`config.mk`:
```
export PLATFORM = asap7
export DESIGN_NAME = frame_loader
export DESIGN_NICKNAME = d
export VERILOG_FILES = /design/src/rtl/img_pkg.sv /design/src/rtl/frame_ram.sv /design/src/rtl/frame_loader.sv
export SDC_FILE = /design/constraint.sdc
export NUM_CORES = 1
export LEC_CHECK = 0
export BUFFER_PORTS_ARGS = -buffer_cell BUFx2_ASAP7_75t_R
export CAP_MARGIN = 20
export CORE_AREA = 1.5 1.5 22.4 22.6
export CORNER = TC
export DETAILED_ROUTE_END_ITERATION = 8
export DIE_AREA = 0 0 23.9 24.1
export SLEW_MARGIN = 40
export SYNTH_ARGS = -nofsm -noshare
export SYNTH_HDL_FRONTEND = slang
export SYNTH_SLANG_ARGS = --single-unit
```
`constraint.sdc`:
```
# times in ps, capacitances in fF
create_clock -name clk -period 480 [get_ports clk]
set_input_delay 48 -clock clk [delete_from_list [all_inputs] [get_ports clk]]
set_output_delay 48 -clock clk [all_outputs]
set_load 1 [all_outputs]
```
`src/rtl/img_pkg.sv`:
```
// Shared definitions for the block-average downscaler pipeline:
// default frame geometry, loader FSM states and the raster address helper.
package img_pkg;

  localparam int unsigned LARGURA_DEF = 4;
  localparam int unsigned ALTURA_DEF  = 4;
  localparam int unsigned PIX_W_DEF   = 8;

  typedef enum logic [1:0] {
    IDLE = 2'd0,
    LOAD = 2'd1,
    FULL = 2'd2
  } loader_state_t;

  // Linear RAM address of a pixel in raster order.
  function automatic int unsigned addr_of(input int unsigned row,
                                          input int unsigned col,
                                          input int unsigned width);
    return row * width + col;
  endfunction

endpackage

```
`src/rtl/frame_ram.sv`:
```
// Simple dual-port frame RAM: one synchronous write port, one registered
// read port. Reads beyond DEPTH return 0; a same-cycle write/read to one
// address returns the old contents.
module frame_ram #(
  parameter int unsigned DEPTH  = 16,
  parameter int unsigned PIX_W  = 8,
  parameter int unsigned ADDR_W = 4,
  parameter int unsigned IDX_W  = $clog2(DEPTH)
) (
  input  logic              clk,
  input  logic              rst,
  input  logic              i_wr_en,
  input  logic [IDX_W-1:0]  i_wr_addr,
  input  logic [PIX_W-1:0]  i_wr_data,
  input  logic [ADDR_W-1:0] i_rd_addr,
  output logic [PIX_W-1:0]  o_rd_data
);

  logic [PIX_W-1:0] r_mem [0:DEPTH-1];
  logic [PIX_W-1:0] r_rd_data;
  logic             w_rd_in_range;

  assign w_rd_in_range = (32'(i_rd_addr) < DEPTH);
  assign o_rd_data     = r_rd_data;

  // Storage array; contents survive reset.
  always_ff @(posedge clk) begin
    if (i_wr_en) begin
      r_mem[i_wr_addr] <= i_wr_data;
    end
  end

  // Registered read, zero for out-of-range addresses.
  always_ff @(posedge clk or posedge rst) begin
    if (rst) begin
      r_rd_data <= '0;
    end else if (w_rd_in_range) begin
      r_rd_data <= r_mem[i_rd_addr[IDX_W-1:0]];
    end else begin
      r_rd_data <= '0;
    end
  end

endmodule

```
`src/rtl/frame_loader.sv`:
```
// Upstream stage of the block-average downscaler: captures one raster-scan
// frame into the frame RAM, holds it for the consumer until frame_ack.
// Optional build macro FRAME_SYNC_CHECK_EN enables sof/eol framing checks
// (sticky err_sync, mid-frame sof restarts the frame).
module frame_loader
  import img_pkg::*;
#(
  parameter int unsigned LARGURA = LARGURA_DEF,
  parameter int unsigned ALTURA  = ALTURA_DEF,
  parameter int unsigned PIX_W   = PIX_W_DEF,
  parameter int unsigned ADDR_W  = $clog2(LARGURA * ALTURA)
) (
  input  logic              clk,
  input  logic              rst,
  input  logic              s_valid,
  output logic              s_ready,
  input  logic [PIX_W-1:0]  s_data,
  input  logic              s_sof,
  input  logic              s_eol,
  input  logic [ADDR_W-1:0] rd_addr,
  output logic [PIX_W-1:0]  rd_data,
  output logic              frame_valid,
  input  logic              frame_ack,
  output logic              busy,
  output logic [7:0]        frame_cnt,
  output logic              err_sync
);

  localparam int unsigned DEPTH = LARGURA * ALTURA;
  localparam int unsigned IDX_W = $clog2(DEPTH);
  localparam int unsigned COL_W = $clog2(LARGURA);
  localparam int unsigned ROW_W = (ALTURA > 1) ? $clog2(ALTURA) : 1;

  loader_state_t r_state, w_state_next;

  logic [COL_W-1:0] r_col, w_col_next;
  logic [ROW_W-1:0] r_row, w_row_next;
  logic             r_s_ready;
  logic             r_busy;
  logic             r_frame_valid;
  logic [7:0]       r_frame_cnt;

  logic             w_xfer;
  logic             w_last_col;
  logic             w_last_row;
  logic             w_wr_en;
  logic [IDX_W-1:0] w_wr_addr;
  logic [IDX_W-1:0] w_lin_addr;
  logic             w_cnt_inc;

`ifdef FRAME_SYNC_CHECK_EN
  logic             w_err_set;
  logic             r_err_sync;
`else
  logic             w_unused_eol;
`endif

  assign w_xfer     = s_valid & r_s_ready;
  assign w_last_col = (r_col == COL_W'(LARGURA - 1));
  assign w_last_row = (r_row == ROW_W'(ALTURA - 1));
  assign w_lin_addr = IDX_W'(addr_of(32'(r_row), 32'(r_col), LARGURA));

  assign s_ready     = r_s_ready;
  assign busy        = r_busy;
  assign frame_valid = r_frame_valid;
  assign frame_cnt   = r_frame_cnt;

  // State and raster position registers.
  always_ff @(posedge clk or posedge rst) begin
    if (rst) begin
      r_state <= IDLE;
      r_col   <= '0;
      r_row   <= '0;
    end else begin
      r_state <= w_state_next;
      r_col   <= w_col_next;
      r_row   <= w_row_next;
    end
  end

  // Next state, raster advance and RAM write control.
  always_comb begin
    w_state_next = r_state;
    w_col_next   = r_col;
    w_row_next   = r_row;
    w_wr_en      = 1'b0;
    w_wr_addr    = '0;
    w_cnt_inc    = 1'b0;
`ifdef FRAME_SYNC_CHECK_EN
    w_err_set    = 1'b0;
`endif
    case (r_state)
      IDLE: begin
        // Beats without sof are consumed and dropped.
        if (w_xfer && s_sof) begin
          w_wr_en      = 1'b1;
          w_wr_addr    = '0;
          w_col_next   = COL_W'(1);
          w_row_next   = '0;
          w_state_next = LOAD;
`ifdef FRAME_SYNC_CHECK_EN
          w_err_set    = s_eol;
`endif
        end
      end
      LOAD: begin
        if (w_xfer) begin
`ifdef FRAME_SYNC_CHECK_EN
          if (s_sof) begin
            // Unexpected sof: flag it and restart the frame at pixel 0.
            w_err_set  = 1'b1;
            w_wr_en    = 1'b1;
            w_wr_addr  = '0;
            w_col_next = COL_W'(1);
            w_row_next = '0;
          end else begin
            w_err_set = (s_eol != w_last_col);
`endif
            w_wr_en   = 1'b1;
            w_wr_addr = w_lin_addr;
            if (w_last_col) begin
              w_col_next = '0;
              if (w_last_row) begin
                w_row_next   = '0;
                w_state_next = FULL;
              end else begin
                w_row_next = r_row + ROW_W'(1);
              end
            end else begin
              w_col_next = r_col + COL_W'(1);
            end
`ifdef FRAME_SYNC_CHECK_EN
          end
`endif
        end
      end
      FULL: begin
        if (frame_ack) begin
          w_state_next = IDLE;
          w_cnt_inc    = 1'b1;
        end
      end
      default: begin
        w_state_next = IDLE;
        w_col_next   = '0;
        w_row_next   = '0;
      end
    endcase
  end

  // Handshake/status outputs registered from the next state.
  always_ff @(posedge clk or posedge rst) begin
    if (rst) begin
      r_s_ready     <= 1'b0;
      r_busy        <= 1'b0;
      r_frame_valid <= 1'b0;
      r_frame_cnt   <= '0;
    end else begin
      r_s_ready     <= (w_state_next != FULL);
      r_busy        <= (w_state_next == LOAD);
      r_frame_valid <= (w_state_next == FULL);
      if (w_cnt_inc) begin
        r_frame_cnt <= r_frame_cnt + 8'd1;
      end
    end
  end

`ifdef FRAME_SYNC_CHECK_EN
  // Sticky framing error, cleared only by reset.
  always_ff @(posedge clk or posedge rst) begin
    if (rst) begin
      r_err_sync <= 1'b0;
    end else if (w_err_set) begin
      r_err_sync <= 1'b1;
    end
  end
  assign err_sync = r_err_sync;
`else
  assign w_unused_eol = s_eol;
  assign err_sync     = 1'b0;
`endif

  frame_ram #(
    .DEPTH  (DEPTH),
    .PIX_W  (PIX_W),
    .ADDR_W (ADDR_W),
    .IDX_W  (IDX_W)
  ) u_frame_ram (
    .clk       (clk),
    .rst       (rst),
    .i_wr_en   (w_wr_en),
    .i_wr_addr (w_wr_addr),
    .i_wr_data (s_data),
    .i_rd_addr (rd_addr),
    .o_rd_data (rd_data)
  );

endmodule
```
==> results of run 1 <==
## worst register-to-register path, stage delays in order (launching register included)
cell,delay (ps)
DFFASRHQNx1,103
NOR2x1,77
AND3x1,59
NAND2x1,52
AO21x1,30
## per-layer routing
layer	up-vias	GRT usage [%]
M5	0	1.461
M4	47	1.107
M6	0	0
M1	3006	-
M2	4200	13.21
M7	-	0
M3	432	9.749
## stage by stage
stage	setup WS [ps]	instance area, sq um	cells	hold slack [ps]	utilization [%]
2_1_floorplan	225.2	108.5	898	44.37	-
3_3_place_gp	148.3	110.7	1022	64.92	25.55
3_5_place_dp	147.1	110.7	1022	64.95	25.55
4_1_cts	147.0	117.5	1057	0.01064	27.11
5_1_grt	134.2	118.0	1059	2.485	27.23
6_report	145.4	118.0	1059	7.428	27.23
## how the worst max path moves through the flow
stage	cells after the start	from	slack (ps)	endpoint
3_5_place_dp	4	r_col[0]	147	u_frame_ram.r_mem[7][5]
5_1_grt	4	r_col[0]	134	u_frame_ram.r_mem[11][5]
3_3_place_gp	4	r_col[0]	148	u_frame_ram.r_mem[11][1]
4_1_cts	4	r_col[0]	147	u_frame_ram.r_mem[7][2]
2_1_floorplan	6	frame_valid	225	frame_valid
6_report	4	r_col[0]	145	u_frame_ram.r_mem[7][5]
## cells by family (layout without fill, tap and decap cells)
kind of cell              Yosys count  count (layout)  share of synthesized area, %
other                               2              24                       0.08133
buffers and inverters             229             236                         11.83
DFF                               151             151                         42.81
AOI/OAI and AO/OA                 238             238                         22.56
xor gates and xnor gates            6               6                        0.9082
and+or+nand+nor                   250             250                         21.81
## power groups by stage
stage | Combinational [mW] | Clock [mW] | Sequential, mW
4_1_cts | 0.532 | 0.384 | 0.722
5_1_grt | 0.568 | 0.395 | 0.730
3_3_place_gp | 0.526 | 0 | 0.735
3_5_place_dp | 0.528 | 0 | 0.736
2_1_floorplan | 0.501 | 0 | 0.713
6_report | 0.539 | 0.380 | 0.721
## cell type report
cell class / count / area (sq um) / share of cell area [%]
Multi-Input combinational cell: 494 / 48.70 / 41.27
Sequential cell: 151 / 46.04 / 39.02
Inverter: 157 / 7.042 / 5.968
Tap cell: 154 / 4.491 / 3.806
Clock buffer: 20 / 4.447 / 3.769
Timing Repair Buffer: 47 / 4.141 / 3.509
Clock inverter: 12 / 2.085 / 1.767
Tie cell: 24 / 1.050 / 0.8897
## flip-flops by register name, summed over array words and instances, names as in the netlist
signal,count
u_frame_ram.r_mem,128
frame_cnt,8
u_frame_ram.o_rd_data,8
r_col,2
r_row,2
frame_valid,1
r_state,1
s_ready,1
## placed cells by master (no fill, tap or decap), types with 4 or more instances in the layout
cell type / Yosys / routed
AND2x2: 7 / 7
AND3x1: 62 / 62
AND4x1: 60 / 60
AO21x1: 112 / 112
AO21x2: 16 / 16
BUFx10: 0 / 17
BUFx2: 61 / 38
BUFx3: 8 / 4
BUFx6f: 2 / 4
DFFASRHQNx1: 23 / 23
DFFHQNx1: 128 / 128
INVx1: 154 / 153
NAND2x1: 78 / 78
OA211x2: 73 / 73
OA21x2: 22 / 22
OA33x2: 8 / 8
OAI21x1: 4 / 4
OR3x1: 11 / 11
OR4x1: 15 / 15
OR5x1: 6 / 6
TIEHIx1: 1 / 23
XNOR2x2: 5 / 5
## what timing repair did
item / 4_1_cts / 5_1_grt
hold buffers: 3 / 1
endpoints found under the setup margin: 0 / 0
endpoints found under the hold margin: 25 / 3
==> impl_results.md, run 1 <==
- Outcome: complete, no violations
- Syn Inst Count: between 800 and 900
- Final GP Congestion: around 0.54
- First-pass GRT wire length: between 3000 and 4000 microns
- Max Used Layer: M5
- Worst-Margin Slew: approximately 120 ps
- Fin crit period: between 300 and 400 ps
- Reg-to-reg critical path startpoint: r_col[0]
- Worst Path Buf+Inv: 0
- Total number of vias: between 7,000 and 8,000
- Ordered list of cells on the worst path: NOR2x1 -> AND3x1 -> NAND2x1 -> AO21x1
- Initial core utilization: between 20% and 30%
- Final Power: about 1.6 mW
- First-pass DRT Iterations: 4
- Sequential area share after synthesis: ~43%
- Min-Delay Endpoint: s_ready
- Clock buffer depth: 2
- CTS H-tree depth: 4
- Row Count: 77
- Crit Path Max Fanout: 14
- Final period util: between 60 and 70%
- Unique masters post-synth: 35
- Post-synth ARST share: ~15%
- Die area: 576.0 sq um
- Seq cells post-synth: ~150
- Net Switching: about 0.54 mW
- Ranking of synthesized cells by area: DFFHQNx1, AO21x1, DFFASRHQNx1
- Crit end category: flop
- Fmax: around 3000 MHz
- Post-CTS setup buffers: 0
- Vias in the first global route: 6,642
- PortBufs: 35
- Worst-path clk slew: 17 ps
- N_diodes: 0
- Worst path arrival time: 407 ps
- Wl on M2: between 1000 and 1500 microns
- Peak VDD IR: 3.282 mV
- Switching Share: 32.88%
- Internal power: between 1 and 1.5 mW
- Worst r2r dst: u_frame_ram.r_mem[7][5]
- Core box area: between 400 and 500 sq um
- Leakage: 95.08 nW
- WP data required: between 500 and 600 ps
- Share of cells above drive strength 1: roughly a quarter
- Final hold vios: 0
- Hold path depth: 3
- Via/cell ratio: ~7.3
- Origin of the worst min-delay path: frame_ack
- Io pins: 38
- ANT nets after route: 0
- Wire per inst: between 2 and 2.5 microns
- CTS root buf: BUFx4
- Area grow syn2layout: 9.706%
- CP max stage delay: 103 ps
- Detailed Place HPWL: ~1600 microns
- DR DRC count: 0
- Die W: about 24 microns
- Most common cell in the synthesized netlist: INVx1
- CTS tree: done
- Total Wirelength: 2496 microns
- CTS Buf Count: 17
- RSZ-0062 raised after global routing: false
- Worst Reg-to-Reg Cells: 4
- Setup_tns: 0 ps
- Fill count: about 1,900
- Logic pwr share: roughly 33%
- Setup Crit Path Kind: flop to flop
- Slowest-stage cell, CP: DFFASRHQNx1
- Leading area contributor after synthesis: DFFHQNx1
- Synthesized cell area: 107.6 sq um
- M3 wirelength from detailed routing: 1172 microns
- PD cells: 13,900 mW/mm^2
- Top_reg_cell synth: DFFHQNx1
- Top cell type's share of synthesized area: approximately a third
- Total gr overflow: 0
- Max-slew violations: 0
- Flop pwr share: 44.0%
- M4 Wirelength: roughly 200 microns
- Yosys warnings: 1
- Final Net Count: 910
- Largest net degree at the start of global routing: 102
- Clk pwr share: a little under a quarter
- Initial DRC Count: 267
- Clock Latency Late Sink: between 80 and 90 ps
- Max Cap Violations: 0
- Synth Area per Inst: around 0.12 sq um
- R2r setup slk: 145 ps
- Crit path max-delay family: simple AND/OR/NAND/NOR gates
- Relative slew slack: between 60% and 70%
- Clock Sinks: around 150
- Gr usage total: under 10%
- Setup crit start kind: flop
- Tightest Hold Check Type: input pin to flop
- Top post-synthesis cells by count: INVx1, DFFHQNx1, AO21x1, NAND2x1, OA211x2
- Max Clock Skew: approximately 6 ps
- Final setup violation count: 0
- # resized after CTS: 0
- Die Ht: approximately 24 microns
Power figures use the tool's default switching activity.
==> run 2: changes to the inputs <==
==> constraint.sdc (replaced) <==
# times in ps, capacitances in fF
create_clock -name clk -period 349 [get_ports clk]
set_input_delay 34.9 -clock clk [delete_from_list [all_inputs] [get_ports clk]]
set_output_delay 34.9 -clock clk [all_outputs]
set_load 1 [all_outputs]
==> run 2 against run 1 <==
Effect of this change:
- global-route usage rose by 0.068 points
- clock power rose by 27%
- hold slack got worse by 4.7 ps
- critical path depth rose by 1
- power rose by 36%
- critical endpoint is now u_frame_ram.r_mem[7][0]
==> impl_results.md, run 2 (synthesis gave the netlist of run 1 again) <==
- Outcome: complete, no violations
- M4 Wirelength: 197 microns (-2.0%)
- Worst-path clk slew: 19 ps (+2 ps)
- N_diodes: 0 (unchanged)
- Max reg flops: 128 (unchanged)
- Total number of vias: 7,755 (+0.91%)
- Max Cap Violations: 0 (unchanged)
- Gr usage total: 5.279% (+0.068 points)
- CTS tree: done
- Total gr overflow: 0 (unchanged)
- CTS Buf Count: 17 (unchanged)
- Relative slew slack: 64.88% (+1.6 points)
- Final Power: 2.232 mW (+36%)
- Crit path max-delay family: flip-flops
- Final Cell Area: 119.0 sq um (+0.89%)
- RSZ-0062 raised after global routing: false
- Worst path arrival time: 391 ps (-16 ps)
- CP max stage delay: 92 ps (-11 ps)
- Max Clock Skew: 6.797 ps (+0.8913 ps)
- Initial DRC Count: 241 (-9.7%)
- Final period util: 89.34% (+20 points)
- Setup crit start kind: flop
- Via/cell ratio: 7.181 (-1.1%)
- Fin crit period: 311.8 ps (-22.79 ps)
- Worst setup slack after placement: 56.60 ps (-90.49 ps)
- Clock buffer depth: 2 (unchanged)
- Inst Count DP: 1,034 (+1.2%)
- Worst-Margin Slew: 112.4 ps (-5.248 ps)
- PD cells: 18,750 mW/mm^2 (+35%)
- Crit Path Max Fanout: 58 (+44)
- DR DRC count: 0 (unchanged)
- Clock Sinks: 151 (unchanged)
- Setup Crit Path Kind: flop to flop
- Leakage: 96.20 nW (+1.2%)
- Ordered list of cells on the worst path: INVx4 -> AND4x1 -> BUFx6f -> NAND2x1 -> AO21x1
- Clock Latency Late Sink: 88 ps (about the same)
- M3 wirelength from detailed routing: 1222 microns (+4.3%)
- Io pins: 38 (unchanged)
- Detailed Place HPWL: 1634 microns (+4.2%)
- ANT nets after route: 0 (unchanged)
- Hold_buf cts: 13 (+10)
- Share of cells above drive strength 1: 26.13% (+1.7 points)
- # resized after CTS: 0 (unchanged)
- Area grow syn2layout: 10.68%
- Fmax: 3207 MHz (+7.3%)
- Commonest non-fill, non-tap cells in the layout: INVx1, DFFHQNx1, AO21x1, NAND2x1, OA211x2
- Final hold vios: 0 (unchanged)
- Max-slew violations: 0 (unchanged)
- Die Ht: 24.10 microns (unchanged)
- Initial core utilization: 24.82% (unchanged)
- Final setup violation count: 0 (unchanged)
- Die W: 23.90 microns (unchanged)
- Final GP Congestion: 0.5508 (+2.6%)
- Final Worst Setup Slack: 37.22 ps (-108.2 ps)
- Largest net degree at the start of global routing: 59 (-42%)
- WP data required: 429 ps (-124 ps)
- Most common cell after layout, fill and taps aside: INVx1
- First-pass GRT wire length: 3833 microns (+2.9%)
- Final Core Density: 27.47% (+0.24 points)
- PortBufs: 35 (unchanged)
- Total Wirelength: 2519 microns (+0.92%)
- Core box area: 433.3 sq um (unchanged)
- Final Instance Count excl. Fillers: 1,080 (+2.0%)
- CTS H-tree depth: 4 (unchanged)
- Slowest-stage cell, CP: DFFASRHQNx1
- Row Count: 77 (unchanged)
- Wire per inst: 2.332 microns (-1.0%)
- Min Hold Slack: 2.724 ps (-4.704 ps)
- Most flops, register: u_frame_ram.r_mem
- Worst Path Buf+Inv: 2 (+2)
- Vias in the first global route: 6,978 (+5.1%)
- CTS root buf: BUFx4
- Setup_tns: 0 ps (unchanged)
- Wl on M2: 1060 microns (-1.2%)
- Post-CTS setup buffers: 0 (unchanged)
- Crit end category: flop
- Peak VDD IR: 4.083 mV (+24%)
- Placed Instance Area: 112.0 sq um (+1.2%)
- Final Net Count: 931 (+2.3%)
- Tightest Hold Check Type: input pin to asynchronous set/reset pin
- Die area: 576.0 sq um (unchanged)
- First-pass DRT Iterations: 4 (unchanged)
==> run 2: cell types whose count changed in the layout (fill, tap and decap cells not counted), sizes merged <==
cell,delta
BUF,+19
INV,+2
==> run 2: worst min-delay path, cell delays in order <==
cell and delay (ps):
BUFx2 15, BUFx2 17, BUFx2 18, INVx2 42
==> run 2: area by class of cell <==
type / instances / area, sq um
tie: 24 / 1.050
fill: 1942 / 314.3
inverter: 157 / 7.042
timing repair buffer: 68 / 5.715
clock buffer: 18 / 3.572
clock inverter: 14 / 2.435
multi-input combinational: 494 / 48.70
sequential: 151 / 46.04
tap: 154 / 4.491
==> run 2: where the power goes <==
group | internal (mW) | switching, mW | total, mW
clock network | 0.240 | 0.243 | 0.483
logic | 0.364 | 0.407 | 0.771
registers | 0.870 | 0.108 | 0.978
total | 1.47 | 0.759 | 2.23
==> run 2: routing by layer <==
layer / GRT usage, % / vias up / share of wire (%)
M1: - / 3047 / -
M2: 12.83 / 4251 / 42
M3: 10.41 / 417 / 49
M4: 1.478 / 40 / 7.8
M5: 0.9809 / 0 / 1.5
M6: 0 / 0 / 0
M7: 0 / - / 0
==> run 2: path summary, 6_finish.rpt <==
kind / from / to / slack, ps / cells past startpoint
min: rst / frame_cnt[7] / 3 / 4
max: r_state[0] / u_frame_ram.r_mem[7][0] / 37 / 5
min reg2reg: frame_cnt[7] / frame_cnt[7] / 65 / 2
min in group clk: frame_ack / s_ready / 12 / 4
max in group asynchronous: rst / r_col[0] / 310 / 4
max reg2reg: r_state[0] / u_frame_ram.r_mem[7][0] / 37 / 5
==> run 3: changes to the inputs <==
==> constraint.sdc (replaced) <==
# times in ps, capacitances in fF
create_clock -name clk -period 310 [get_ports clk]
set_input_delay 31 -clock clk [delete_from_list [all_inputs] [get_ports clk]]
set_output_delay 31 -clock clk [all_outputs]
set_load 1 [all_outputs]
==> run 3 against run 2 <==
Effect of this change:
- via count up 1.6%
- cell count up 0.65%
- clock skew fell by 1.5 ps
- routed wire length up 0.67%
- cell area is 1.0% higher
- power is 18% higher
==> impl_results.md, run 3 (synthesis gave the netlist of run 1 again) <==
- Worst-path clk slew: 17 ps (-2 ps)
- CTS tree: done
- M4 Wirelength: 194 microns (-1.5%)
- Worst path arrival time: 369 ps (-23 ps)
- Clock Latency Late Sink: 86 ps (-2 ps)
- Clock buffer depth: 2 (unchanged)
- Fin crit period: 297.5 ps (-14.29 ps)
- GR peak layer: M2
- Io pins: 38 (unchanged)
- First-pass DRT Iterations: 4 (unchanged)
- Fmax: 3361 MHz (+4.8%)
- PortBufs: 35 (unchanged)
- Final setup violation count: 0 (unchanged)
- Net Switching: 0.8487 mW (+12%)
- Internal power: 1.796 mW (+22%)
- CTS H-tree depth: 4 (unchanged)
- Clock Sinks: 151 (unchanged)
- RSZ-0062 raised after global routing: false
- Max reg flops: 128 (unchanged)
- Final Instance Count excl. Fillers: 1,087 (+0.65%)
- ANT nets after route: 0 (unchanged)
- Peak VDD IR: 5.966 mV (+46%)
- CTS root buf: BUFx4
- Worst-Margin Slew: 110.2 ps (-2.161 ps)
- Final GP Congestion: 0.5486 (-0.40%)
- M3 wirelength from detailed routing: 1197 microns (-2.0%)
- Initial DRC Count: 256 (+6.2%)
- N_diodes: 0 (unchanged)
- Setup_tns: 0 ps (unchanged)
- Most common cell after layout, fill and taps aside: INVx1
- Tightest Hold Check Type: input pin to asynchronous set/reset pin
- Wl on M2: 1105 microns (+4.2%)
- Worst Reg-to-Reg Cells: 5 (unchanged)
- Largest net degree at the start of global routing: 40 (-32%)
- Setup Crit Path Kind: flop to flop
- Area grow syn2layout: 11.83%
- Crit end category: flop
- Total Wirelength: 2536 microns (+0.67%)
- Final hold vios: 0 (unchanged)
- Gr usage total: 5.260% (-0.019 points)
- Core box area: 433.3 sq um (unchanged)
- Final period util: 95.97% (+6.6 points)
- Crit path launch: frame_valid
- M4 usage: 1.336% (-0.14 points)
- Total gr overflow: 0 (unchanged)
- Vias in the first global route: 6,890 (-1.3%)
- Die Ht: 24.10 microns (unchanged)
- Setup crit start kind: flop
- Max-slew violations: 0 (unchanged)
- Outcome: complete, no violations
- Wire per inst: 2.333 microns (about the same)
- Via/cell ratio: 7.247 (+0.92%)
- R2r setup slk: 13 ps (-25 ps)
- Die W: 23.90 microns (unchanged)
- Commonest non-fill, non-tap cells in the layout: INVx1, DFFHQNx1, AO21x1, NAND2x1, OA211x2
- M3 GRT Util: 9.922% (-0.49 points)
- WP data required: 381 ps (-47 ps)
- Detailed Place HPWL: 1647 microns (+0.81%)
- DR DRC count: 0 (unchanged)
- Inst Count DP: 1,041 (+0.68%)
- Relative slew slack: 65.56% (+0.68 points)
- Row Count: 77 (unchanged)
- Share of cells above drive strength 1: 26.69% (+0.55 points)
- Most flops, register: u_frame_ram.r_mem
- M2 Use GR: 13.40% (+0.56 points)
- First-pass GRT wire length: 3820 microns (-0.34%)
- Die area: 576.0 sq um (unchanged)
- Final Net Count: 938 (+0.75%)
- Logic pwr share: 33.3% (-1.2 points)
- PD cells: 21,990 mW/mm^2 (+17%)
- Max Cap Violations: 0 (unchanged)
- Crit Path Max Fanout: 10 (-83%)
- Leakage: 99.43 nW (+3.4%)
- # resized after CTS: 0 (unchanged)
- CTS Buf Count: 17 (unchanged)
- Initial core utilization: 24.82% (unchanged)
- Flop pwr share: 41.8% (-2.0 points)
- Reg-to-reg critical path startpoint: frame_valid
- Clk pwr share: 24.9% (+3.2 points)
- Switching Share: 32.09% (-1.9 points)
- Max Clock Skew: 5.295 ps (-1.502 ps)
- Total number of vias: 7,877 (+1.6%)
- Final Core Density: 27.76% (+0.29 points)
==> run 3: cell count changes in the layout (fill, tap and decap cells not counted), moves of 2 or more <==
cell          before  now
INVx6              3    5
BUFx24             0    4
INVx5              3    1
INVx4              3    1
BUFx3             12   20
CKINVDCx5p33       3    0
==> run 3: path summary, 6_finish.rpt <==
kind,end
min reg2reg,u_frame_ram.r_mem[6][3]
min in group clk,frame_valid
min,frame_cnt[7]
max,frame_valid
max reg2reg,frame_valid
max in group asynchronous,r_row[0]
==> run 3: power groups by stage <==
stage / Sequential (mW) / Clock, mW / Combinational [mW]
CTS: 1.11 / 0.663 / 0.880
detailed placement: 1.13 / 0 / 0.871
floorplan: 1.10 / 0 / 0.775
global route: 1.12 / 0.681 / 0.927
global placement: 1.13 / 0 / 0.867
finish: 1.10 / 0.658 / 0.882
==> run 3: per-layer routing <==
layer / vias to the layer above / share of wire, %
M3: 403 / 47
M6: 0 / 0
M2: 4375 / 44
M5: 0 / 1.6
M1: 3062 / -
M4: 37 / 7.6
M7: - / 0
==> run 3: cell type report <==
cell class / count / area (sq um)
tie: 24 / 1.050
tap: 154 / 4.491
inverter: 157 / 7.042
clock buffer: 23 / 5.438
clock inverter: 9 / 1.254
multi-input combinational: 494 / 48.70
fill: 1877 / 313.1
timing repair buffer: 75 / 6.269
sequential: 151 / 46.04
==> run 3: metrics by stage <==
step | total power, mW | setup slack (ps) | cell area [sq um] | hold WS [ps]
after floorplan | 1.880 | 55.17 | 108.5 | 27.37
after global placement | 1.994 | 25.60 | 112.6 | 50.32
after detailed placement | 1.998 | 21.70 | 112.6 | 50.63
after CTS | 2.648 | 14.33 | 120.3 | 1.090
after global routing | 2.725 | 5.842 | 120.3 | 0.5860
final | 2.645 | 12.51 | 120.3 | 0.6794
==> run 3: what timing repair did <==
| action | in CTS | in global routing |
|---|---|---|
| hold buffers | 14 | 0 |
| setup buffers | 0 | 0 |
| endpoints found under the hold margin | 50 | 0 |
| endpoints found under the setup margin | 0 | 0 |
==> run 3: worst max-delay path, stage by stage (launching register included) <==
cell and delay (ps):
DFFASRHQNx1 90, INVx8 12, OR4x2 57, OR5x1 84
OAI21x1 17, BUFx2 21
